--- src/rtl/core_bus_arbiter_pkg.sv ---
// Shared definitions for the core bus arbiter slice.
// FSM encodings and default sizing.
package core_bus_arbiter_pkg;

  localparam int MAX_CORES = 4;
  localparam int WIDTH     = 32;

  typedef enum logic {
    ARB_STATE_IDLE = 1'b0,
    ARB_STATE_BUSY = 1'b1
  } arb_state_e;

endpackage

--- src/rtl/core_bus_arbiter_rr_priority_select.sv ---
// Round-robin winner pick: first set request at or above the
// one-hot pointer, wrapping. Ports: req_i, ptr_i -> win_o (one-hot).
module rr_priority_select
  import core_bus_arbiter_pkg::*;
#(
  parameter int CORES = MAX_CORES
) (
  input  logic [CORES-1:0] req_i,
  input  logic [CORES-1:0] ptr_i,
  output logic [CORES-1:0] win_o
);

  logic [2*CORES-1:0] req2;
  logic [2*CORES-1:0] mask2;
  logic [2*CORES-1:0] masked;
  logic [2*CORES-1:0] pick;

  // Lower copy keeps only bits at/above the pointer; the upper
  // copy is unmasked so lower-index requests win after a wrap.
  assign req2   = {req_i, req_i};
  assign mask2  = {{CORES{1'b1}}, ~(ptr_i - CORES'(1))};
  assign masked = req2 & mask2;
  assign pick   = masked & (~masked + (2*CORES)'(1));
  assign win_o  = pick[CORES-1:0] | pick[2*CORES-1:CORES];

endmodule

--- src/rtl/core_bus_arbiter.sv ---
// Round-robin arbiter sharing one bus among CORES cores with watchdog.
// Ports: Clock, Reset, iRequest, iDone, iAddress -> oGrant, oBusValid,
// oBusAddress, oBusy, oTimeout.
module core_bus_arbiter
  import core_bus_arbiter_pkg::*;
#(
  parameter int CORES      = MAX_CORES,
  parameter int ADDR_WIDTH = WIDTH,
  parameter int TIMEOUT    = 255
) (
  input  logic                        Clock,
  input  logic                        Reset,
  input  logic [CORES-1:0]            iRequest,
  input  logic [CORES-1:0]            iDone,
  input  logic [CORES*ADDR_WIDTH-1:0] iAddress,
  output logic [CORES-1:0]            oGrant,
  output logic                        oBusValid,
  output logic [ADDR_WIDTH-1:0]       oBusAddress,
  output logic                        oBusy,
  output logic                        oTimeout
);

  localparam int CW = $clog2(TIMEOUT) + 1;
  localparam logic [CW-1:0] CNT_LAST = CW'(TIMEOUT - 1);

  arb_state_e       state_q, state_d;
  logic [CORES-1:0] grant_q, grant_d;
  logic [CORES-1:0] ptr_q, ptr_d;
  logic [CW-1:0]    cnt_q, cnt_d;
  logic             tout_q, tout_d;
  logic [CORES-1:0] win;
  logic [CORES-1:0] ptr_next;

  rr_priority_select #(
    .CORES (CORES)
  ) u_sel (
    .req_i (iRequest),
    .ptr_i (ptr_q),
    .win_o (win)
  );

  assign ptr_next = {grant_q[CORES-2:0], grant_q[CORES-1]};

  always_comb begin
    state_d = state_q;
    grant_d = grant_q;
    ptr_d   = ptr_q;
    cnt_d   = cnt_q;
    tout_d  = 1'b0;
    unique case (state_q)
      ARB_STATE_IDLE: begin
        if (|iRequest) begin
          grant_d = win;
          cnt_d   = '0;
          state_d = ARB_STATE_BUSY;
        end
      end
      ARB_STATE_BUSY: begin
        // Done beats abort beats timeout.
        if ((|(iDone & grant_q)) ||
            (~|(iRequest & grant_q)) ||
            (cnt_q == CNT_LAST)) begin
          grant_d = '0;
          ptr_d   = ptr_next;
          state_d = ARB_STATE_IDLE;
          tout_d  = ~|(iDone & grant_q) &&
                    (|(iRequest & grant_q));
        end else if (cnt_q != '1) begin
          cnt_d = cnt_q + CW'(1);
        end
      end
      default: state_d = ARB_STATE_IDLE;
    endcase
  end

  always_ff @(posedge Clock) begin
    if (Reset) begin
      state_q <= ARB_STATE_IDLE;
      grant_q <= '0;
      ptr_q   <= CORES'(1);
      cnt_q   <= '0;
      tout_q  <= 1'b0;
    end else begin
      state_q <= state_d;
      grant_q <= grant_d;
      ptr_q   <= ptr_d;
      cnt_q   <= cnt_d;
      tout_q  <= tout_d;
    end
  end

  always_comb begin
    oBusAddress = '0;
    for (int i = 0; i < CORES; i++) begin
      oBusAddress |= iAddress[i*ADDR_WIDTH +: ADDR_WIDTH]
                   & {ADDR_WIDTH{grant_q[i]}};
    end
  end

  assign oGrant    = grant_q;
  assign oBusValid = |grant_q;
  assign oBusy     = (state_q == ARB_STATE_BUSY);
  assign oTimeout  = tout_q;

endmodule
--- config.mk ---
export PLATFORM = asap7
export DESIGN_NAME = core_bus_arbiter
export DESIGN_NICKNAME = d
export VERILOG_FILES = /design/src/rtl/core_bus_arbiter_pkg.sv /design/src/rtl/core_bus_arbiter_rr_priority_select.sv /design/src/rtl/core_bus_arbiter.sv
export SDC_FILE = /design/constraint.sdc
export NUM_CORES = 1
export LEC_CHECK = 0
export BUFFER_PORTS_ARGS = -buffer_cell BUFx2_ASAP7_75t_R
export CAP_MARGIN = 15
export CORE_MARGIN = 1
export CORE_UTILIZATION = 45
export CORNER = TC
export DETAILED_ROUTE_END_ITERATION = 12
export GPL_ROUTABILITY_DRIVEN = 0
export PLACE_DENSITY = 0.95
export SLEW_MARGIN = 5
export SYNTH_ARGS = -nofsm -noshare
export SYNTH_HDL_FRONTEND = slang
export SYNTH_SLANG_ARGS = --single-unit
--- constraint.sdc ---
# times in ps, capacitances in fF
create_clock -name Clock -period 575 [get_ports Clock]
set_input_delay 86.25 -clock Clock [delete_from_list [all_inputs] [get_ports Clock]]
set_output_delay 86.25 -clock Clock [all_outputs]
set_load 1 [all_outputs]
# ---- Word-level counts from Yosys, hierarchy flattened
# Index checks and enable logic that the tools add are counted.
dict set report classes {
  n_addsub 3
  n_mul 0
  n_div 0
  order_cmp 0
  eq_ne 6
  shift 0
  n_mux 10
  bitwise_logic 16
  reduce_logical 13
}
# cell count
set op_table {}
lappend op_table {{$and 32x32->32} 4}
lappend op_table {{$or 32x32->32} 3}
lappend op_table {{$mux 9} 3}
lappend op_table {{$pmux 9 s2} 1}
lappend op_table {{$and 8x8->8} 2}
lappend op_table {{$reduce_or 4->1} 4}
lappend op_table {{$add 9x1->9 const B} 1}
lappend op_table {{$eq 9x8->1 const B} 1}
lappend op_table {{$ne 9x9->1 const B} 1}
lappend op_table {{$add 8x1->8 const B} 1}
lappend op_table {{$and 4x4->4} 2}
lappend op_table {{$mux 4} 2}
lappend op_table {{$not 8->8} 1}
lappend op_table {{$pmux 4 s2} 1}
lappend op_table {{$ne 2x1->1 const B} 2}
lappend op_table {{$ne 2x2->1 const B} 2}
lappend op_table {{$not 4->4} 1}
lappend op_table {{$or 4x4->4} 1}
lappend op_table {{$reduce_and 2->1} 2}
lappend op_table {{$sub 4x1->4 const B} 1}
lappend op_table {{$reduce_and 3->1} 1}
lappend op_table {{$reduce_or 3->1} 1}
lappend op_table {{$logic_not 1->1} 2}
lappend op_table {{$logic_or 1x1->1} 2}
lappend op_table {{4 further kinds} 6}
dict set report totals {
  reg_bits 19
  latch_bits 0
  mem_bits_rw 0
  mem_bits_ro 0
  input_bits 138
  output_inout_bits 39
  wordCells 53
  memories 0
}

# ---- Longest topological paths before layout
# Gate-level depths: netlist of run 1.
dict set report depth {
  ltp_word 9
  depth_mapped 7
  mapped_depth_nobuf 6
}

# ---- Cells and area by module
# A second synthesis of run 1 with hierarchy kept.
dict set report unflattened {
  cells_unflattened 240
  hier_area_um2 29.233
}
# module n_inst cells_per_inst area_per_inst_um2 seq_area_each_um2
set modules_own_cells {}
lappend modules_own_cells {core_bus_arbiter 1 210 25.952 5.540}
lappend modules_own_cells {rr_priority_select 1 30 3.280 0.000}

# ---- Least setup slack after synthesis of run 1
# No wires, ideal clock.
dict set report synth_timing {
  kind {register -> register}
  start {register cnt_q[0]}
  end {register cnt_q[2]}
  setup_time_ps 20.3
  arrival_ps 258.8
  required_time_ps 554.7
  slack_ps 295.9
  stages_incl_launch_ff 8
  path_buffers 1
  synth_period_minus_slack_ps 279.1
  cell_sequence {DFFHQNx1 > INVx3 > OR5x1 > OR3x1 > OA211x2 > BUFx6f > NAND2x1 > AO32x2}
}
dict set report synth_via {
  elab_chain_len 4
  elab_cells_between_ends 10
}
# item line
set synth_rtl {}
lappend synth_rtl {{from (decl)} core_bus_arbiter.sv:29} ;# logic [CW-1:0] cnt_q, cnt_d;
lappend synth_rtl {{from (signal assigned)} core_bus_arbiter.sv:87} ;# cnt_q <= cnt_d;
lappend synth_rtl {{$add 9x1->9 / $eq 9x8->1 (equally long branches)} {core_bus_arbiter.sv:69, core_bus_arbiter.sv:62}}
lappend synth_rtl {{$mux 9 / $logic_or 1x1->1 (equally long branches)} {core_bus_arbiter.sv:68, core_bus_arbiter.sv:61}}
lappend synth_rtl {{$mux 9 / $ne 2x2->1 (equally long branches)} -}
lappend synth_rtl {{$pmux 9 s2 / $reduce_and 3->1 (equally long branches)} -}
# Several ways; a longest one is shown, not always the timed one. The select of a mux whose other input is x is not followed.
# A chain may end at the register's enable or synchronous reset.

# ---- Worst setup path in the final report of run 1
dict set report layout_timing {
  start {register grant_q[1], in the netlist oGrant[1]}
  end {output port oBusAddress[25]}
}
dict set report layout_via {
  elab_chain_len 4
}
# item line
set layout_rtl {}
lappend layout_rtl {{from (decl)} core_bus_arbiter.sv:27} ;# logic [CORES-1:0] grant_q, grant_d;
lappend layout_rtl {{from (signal assigned)} core_bus_arbiter.sv:85} ;# grant_q <= grant_d;
lappend layout_rtl {{$and 32x32->32} core_bus_arbiter.sv:96} ;# & {ADDR_WIDTH{grant_q[i]}};
lappend layout_rtl {{$or 32x32->32 (3 in series)} core_bus_arbiter.sv:95} ;# oBusAddress |= iAddress[i*ADDR_WIDTH +: ADDR_WIDTH]
lappend layout_rtl {{to (decl)} core_bus_arbiter.sv:18} ;# output logic [ADDR_WIDTH-1:0] oBusAddress,
# Every way passes these cells.

==> run_results.csv, run 1 <==
group,metric,value,unit
synthesis,synth_top_area_share,20.3,%
clock_tree,cts_tree,"done",
global_route,grt-ovfl-total,0,
clock_tree,clock_latency,47,ps
synthesis,synth.distinct_cells,33,
synthesis,synth_fp_nets,362,
floorplanning,die_w,9.80,µm
critical_path,rr_startpoint,"oGrant[1]",
finish,fin_nets,526,
drt,wire_per_inst,2.34,µm
place,dp.final_hpwl,862,µm
critical_path,required,489,ps
drt,drt_first_pass_iters,5,
critical_path,crit_path_max_fanout,36,
critical_path,reg2reg_depth,6,
timing,maxSlewHeadroom,63.7,%
timing,fin_crit,355,ps
outcome,run_status,"finished clean",
drt,drc_errors,0,
finish,mostFrequentLayoutCell,"BUFx2",
global_route,grt_max_degree,38,
synthesis,synth_area,27.4,µm²
finish,finish.instance_area,40.8,µm²
timing,grt_setup_unrepaired,"false",
clock_tree,cts-root-buf,"BUFx2",
clock_tree,hold_buffers,0,
global_route,grt_pass1_wl,1.55,mm
finish,num-fill-cells,304,
floorplanning,dieHeight,9.80,µm
synthesis,ys_ff_latch,19,
global_route,groute.usage.overall,12.5,%
drt,vias,3332,
min_path,min_path_type,"in2reg",
timing,timing.final.ws_setup,220,ps
clock_tree,cts_setup_buffers,0,
flow_run,drv_cap,0,
floorplanning,die-area,96.0,µm²
min_path,worstHoldStart,"iRequest[1]",
clock_tree,clk_path_buf_depth,2,
timing,setup_viol,0,
synthesis,synth_area_leaders,"DFFHQNx1 (20%), AO22x1 (17%), AO221x1 (17%)",
critical_path,critPathArrivalTime,269,ps
drt,wl,1.04,mm
critical_path,cp-startpoint,"oGrant[1]",
timing,setup-tns-final,0,ps
timing,skew,4.72,ps
drt,antenna_left,0,
finish,area_delta_synth_final,49.1,%
floorplanning,pin_count,177,
timing,maxSlewViolCount,0,
timing,fmax,2820,MHz
min_path,hold_path_end,"oGrant[1]",
pwr,cellLeakagePower,0.0339,µW
min_path,whs_path_depth,3,
drt,via_per_inst,7.52,
synthesis,synth_area_per_cell,0.122,µm²
synthesis,ys_seq_area_share,20.3,%
clock_tree,cts_resized,0,
place,place_ws,241,ps
pwr,vdd_ir_drop_max,1.07,mV
finish,mostFrequentLayoutCells,"BUFx2 (180), AO22x1 (36), AO221x1 (32), DFFHQNx1 (19), INVx1 (17)",
critical_path,r2r_slack,235,ps
critical_path,critPathKind,"reg2out",
timing,worst_pin_slew,116,ps
pwr,power_density,3460,mW/mm²
synthesis,postSynthCellCount,224,
floorplanning,rows,28,
finish,drive_gt1_share,56.3,%
critical_path,worstSetupEndpointType,"output pin",
clock_tree,clk_pin_slew,32,ps
drt,dr.first_iter.drc_count,182,
timing,final.period_utilization,61.8,%
synthesis,yosysTopAreaCell,"DFFHQNx1",
clock_tree,cts_buffers,3,
critical_path,startpoint_type,"flip-flop",
critical_path,reg2reg_to,"cnt_q[6]",
finish,antenna-diode-count,0,
clock_tree,cts_num_sinks,19,
place,io_buffers,176,
floorplanning,initial_utilization,46.9,%
global_route,grt_pass1_vias,3093,
synthesis,synth.yosys.warnings,1,
clock_tree,cts-htree-levels,1,
floorplanning,fp.coreArea,58.4,µm²
place,place_area,40.5,µm²
timing,hold_viol_final,0,
[sequential cells by signal, indices dropped and copies added (netlist names)]
register and flops:
ptr_q 4, oBusy 1, oTimeout 1, cnt_q 9
oGrant 4
[logic make-up (layout without fill, tap and decap cells)]
family                 after synthesis  in the layout  synth area share [%]
XOR/XNOR                             1              1                 0.586
buffers and inverters               39            202                  8.64
AO/OA/AOI/OAI                      110            110                  51.8
AND/OR/NAND/NOR                     55             55                  18.8
flip-flops                          19             19                  20.3
[cells in the mapped netlist]
cell type / instances
AO32x1: 4
OR2x2: 4
DFFHQNx1: 19
AO221x1: 32
AOI211x1: 3
INVx1: 17
AO21x2: 2
AO22x2: 1
OR5x1: 1
XNOR2x2: 1
AND4x1: 3
INVx3: 1
OA21x2: 7
NAND2x1: 11
AND3x1: 6
AOI22x1: 2
BUFx2: 16
OA211x2: 5
OR3x1: 7
AO22x1: 36
BUFx6f: 1
OAI21x1: 2
NAND2x2: 1
OR4x1: 4
INVx2: 4
AND2x2: 7
AOI21x1: 2
OA22x2: 1
AO21x1: 11
NOR3x1: 1
AO32x2: 2
OR4x2: 2
NOR2x1: 8
[stage by stage]
step           utilization, %  hold WS [ps]  cells  power [µW]
2_1_floorplan               -          67.7    224        92.2
3_3_place_gp             69.4          69.3    439         122
3_5_place_dp             69.4          71.5    439         123
4_1_cts                  69.9          69.1    443         141
5_1_grt                  69.9          68.1    443         145
6_report                 69.9          69.2    443         141
[how the worst max path moves through the flow]
| stage | to | slack (ps) | cells after the start |
|---|---|---|---|
| global placement | cnt_q[2] | 249 | 6 |
| finish | oBusAddress[25] | 220 | 4 |
| global route | oBusAddress[17] | 215 | 4 |
| detailed placement | cnt_q[6] | 241 | 6 |
| floorplan | cnt_q[2] | 296 | 7 |
| CTS | oBusAddress[17] | 227 | 4 |
[critical path, stage by stage, from the launching register on]
cell and delay [ps]:
DFFHQNx1 68, INVx2 47, AO22x1 44, AO221x1 34, BUFx2 22
[power by group]
group | internal [µW] | switching, µW
registers | 42.4 | 4.33
clock network | 7.12 | 12.3
logic | 42.9 | 32.2
[final cells by class]
type / instances / area (µm²) / area share [%]
Inverter: 22 / 1.05 / 2.57
Clock buffer: 4 / 0.292 / 0.715
Sequential cell: 19 / 5.54 / 13.6
Tap cell: 56 / 1.63 / 4.00
Timing Repair Buffer: 176 / 12.8 / 31.5
Multi-Input combinational cell: 166 / 19.4 / 47.7
[layer usage]
metal  GRT usage, %  wire length [µm]  vias to the layer above
M5             8.82               128                        0
M3             21.2               409                      431
M6                0                 0                        0
M1                -                 -                     1227
M4             5.53               186                      130
M2             26.4               311                     1544
M7                0                 0                        -
Power figures use the tool's default switching activity.
==> run 2: changes to the inputs <==
CORE_UTILIZATION = 37   (was 45)
PLACE_DENSITY = 0.85   (was 0.95)
clock period = 290 ps   (was 575 ps; I/O delays follow)
==> run_results.csv, run 2 (synthesis gave the netlist of run 1 again) <==
group,metric,value,unit
pwr,cellLeakagePower,0.0417,µW
critical_path,cp_cell_sequence,"INVx2 -> BUFx12f -> AO22x1 -> AO221x1 -> BUFx3",
place,place_ws,9.42,ps
finish,area_delta_synth_final,62.7,%
timing,worst_pin_slew,84.7,ps
finish,largest_reg_flops,9,
critical_path,r2r_slack,6,ps
floorplanning,initial_utilization,38.3,%
global_route,use_m4,3.59,%
floorplanning,pin_count,177,
critical_path,slowest_delay,65,ps
outcome,run_status,"finished clean",
clock_tree,cts-root-buf,"BUFx2",
global_route,grt_use_m3,20.3,%
clock_tree,clk_path_buf_depth,2,
clock_tree,hold_buffers,0,
clock_tree,clk_pin_slew,38,ps
critical_path,reg2reg_depth,8,
min_path,min_path_type,"in2reg",
timing,fin_crit,287,ps
timing,setup_viol,0,
finish,drive_gt1_share,61.2,%
floorplanning,rows,31,
timing,grt_setup_unrepaired,"true",
pwr,share_comb_of_total_power,56.1,%
critical_path,crit_path_max_fanout,15,
pwr,switching_power,104,µW
place,io_buffers,176,
clock_tree,cts_tree,"done",
global_route,grt_pass1_vias,3161,
finish,antenna-diode-count,0,
critical_path,critPathKind,"reg2out",
timing,fmax,3490,MHz
timing,hold_viol_final,0,
finish,fin_nets,554,
critical_path,crit_cells,5,
floorplanning,dieHeight,10.6,µm
timing,maxSlewHeadroom,73.5,%
place,dp.final_hpwl,880,µm
finish,mostFrequentLayoutCells,"BUFx2 (175), AO221x1 (32), AO22x1 (28), BUFx3 (23), DFFHQNx1 (19)",
critical_path,critical_path_buf_inv_count,3,
global_route,grt-ovfl-total,0,
drt,vias,3456,
timing,final.period_utilization,98.8,%
min_path,whs_path_depth,3,
flow_run,drv_cap,0,
clock_tree,cts_buffers,3,
critical_path,critPathArrivalTime,243,ps
critical_path,critPathSlowestCell,"DFFHQNx1",
global_route,busiest_layer,"M2",
clock_tree,cts-htree-levels,1,
timing,maxSlewViolCount,0,
pwr,power_density,7080,mW/mm²
drt,drc_errors,0,
pwr,intPower,212,µW
global_route,grt_pass1_wl,1.55,mm
timing,hold_ws,19.6,ps
drt,wire_per_inst,2.32,µm
finish,mostFrequentLayoutCell,"BUFx2",
global_route,grt_max_degree,34,
critical_path,required,247,ps
drt,wl,1.11,mm
drt,via_per_inst,7.25,
critical_path,startpoint_type,"flip-flop",
clock_tree,cts_num_sinks,19,
global_route,grt_util_m2,22.9,%
finish,regMostFlops,"cnt_q",
clock_tree,clock_latency,48,ps
floorplanning,fp.coreArea,71.4,µm²
timing,skew,4.91,ps
floorplanning,die_w,10.6,µm
timing,timing.final.ws_setup,3.44,ps
pwr,clkPwrFrac,16.3,%
critical_path,path_delay_family,"buffers and inverters",
pwr,vdd_ir_drop_max,2.50,mV
pwr,p_seq_share,27.6,%
pwr,switching_share,32.8,%
drt,antenna_left,0,
floorplanning,die-area,112,µm²
drt,dr.first_iter.drc_count,148,
pwr,power.total,315,µW
critical_path,worstSetupEndpointType,"output pin",
drt,drt_first_pass_iters,4,
global_route,groute.usage.overall,10.8,%
## run 2: changes by cell type in the layout (fill, tap and decap cells not counted), sizes merged
cell,before,now
BUF,180,208
## run 2: path summary, 6_finish.rpt
check | startpoint | to
hold reg to reg | cnt_q[8] | cnt_q[8]
setup reg to reg | oGrant[3] | cnt_q[5]
hold / removal | iRequest[1] | oGrant[1]
setup / recovery | oGrant[0] | oBusAddress[11]
## run 2: power by group through the flow
stage / logic, µW / clock network (µW) / registers, µW
finish: 177 / 51.3 / 87.1
global placement: 159 / 0 / 90.7
floorplan: 90.3 / 0 / 92.6
global route: 184 / 53.5 / 87.3
CTS: 165 / 51.4 / 87.0
detailed placement: 160 / 0 / 90.8
## run 2: worst register-to-register path: stages (launching register included)
cell      delay [ps]
DFFHQNx1          66
INVx2             23
BUFx3             23
AOI22x1           10
OA211x2           44
OA211x2           39
BUFx6f            23
AO32x1            31
AO21x1            23
## run 2: timing repair
item                                   CTS  global route
setup endpoints to repair               32            34
gates resized for setup                  9            16
cloned                                   0             2
endpoints found under the hold margin    0             0
pin swaps                                0             2
setup buffers                            3             7
## run 2: metrics by stage
stage	instances	utilization (%)	TNS, ps	area [µm²]
2_1_floorplan	224	-	0	27.4
3_3_place_gp	461	58.9	0	42.1
3_5_place_dp	461	58.9	0	42.1
4_1_cts	468	60.5	0	43.2
5_1_grt	477	62.3	-24.3	44.5
6_report	477	62.3	0	44.5
## run 2: area by class of cell
cell class	count	area [µm²]
Tap cell	62	1.81
Sequential cell	19	5.54
Fill cell	356	26.9
Clock buffer	4	0.423
Multi-Input combinational cell	166	19.6
Inverter	22	1.05
Timing Repair Buffer	204	16.1
## run 2: per-layer routing
layer	wire length, µm	vias to the layer above
M7	0	-
M6	0	0
M5	129	0
M4	180	105
M3	456	374
M2	340	1694
M1	-	1283
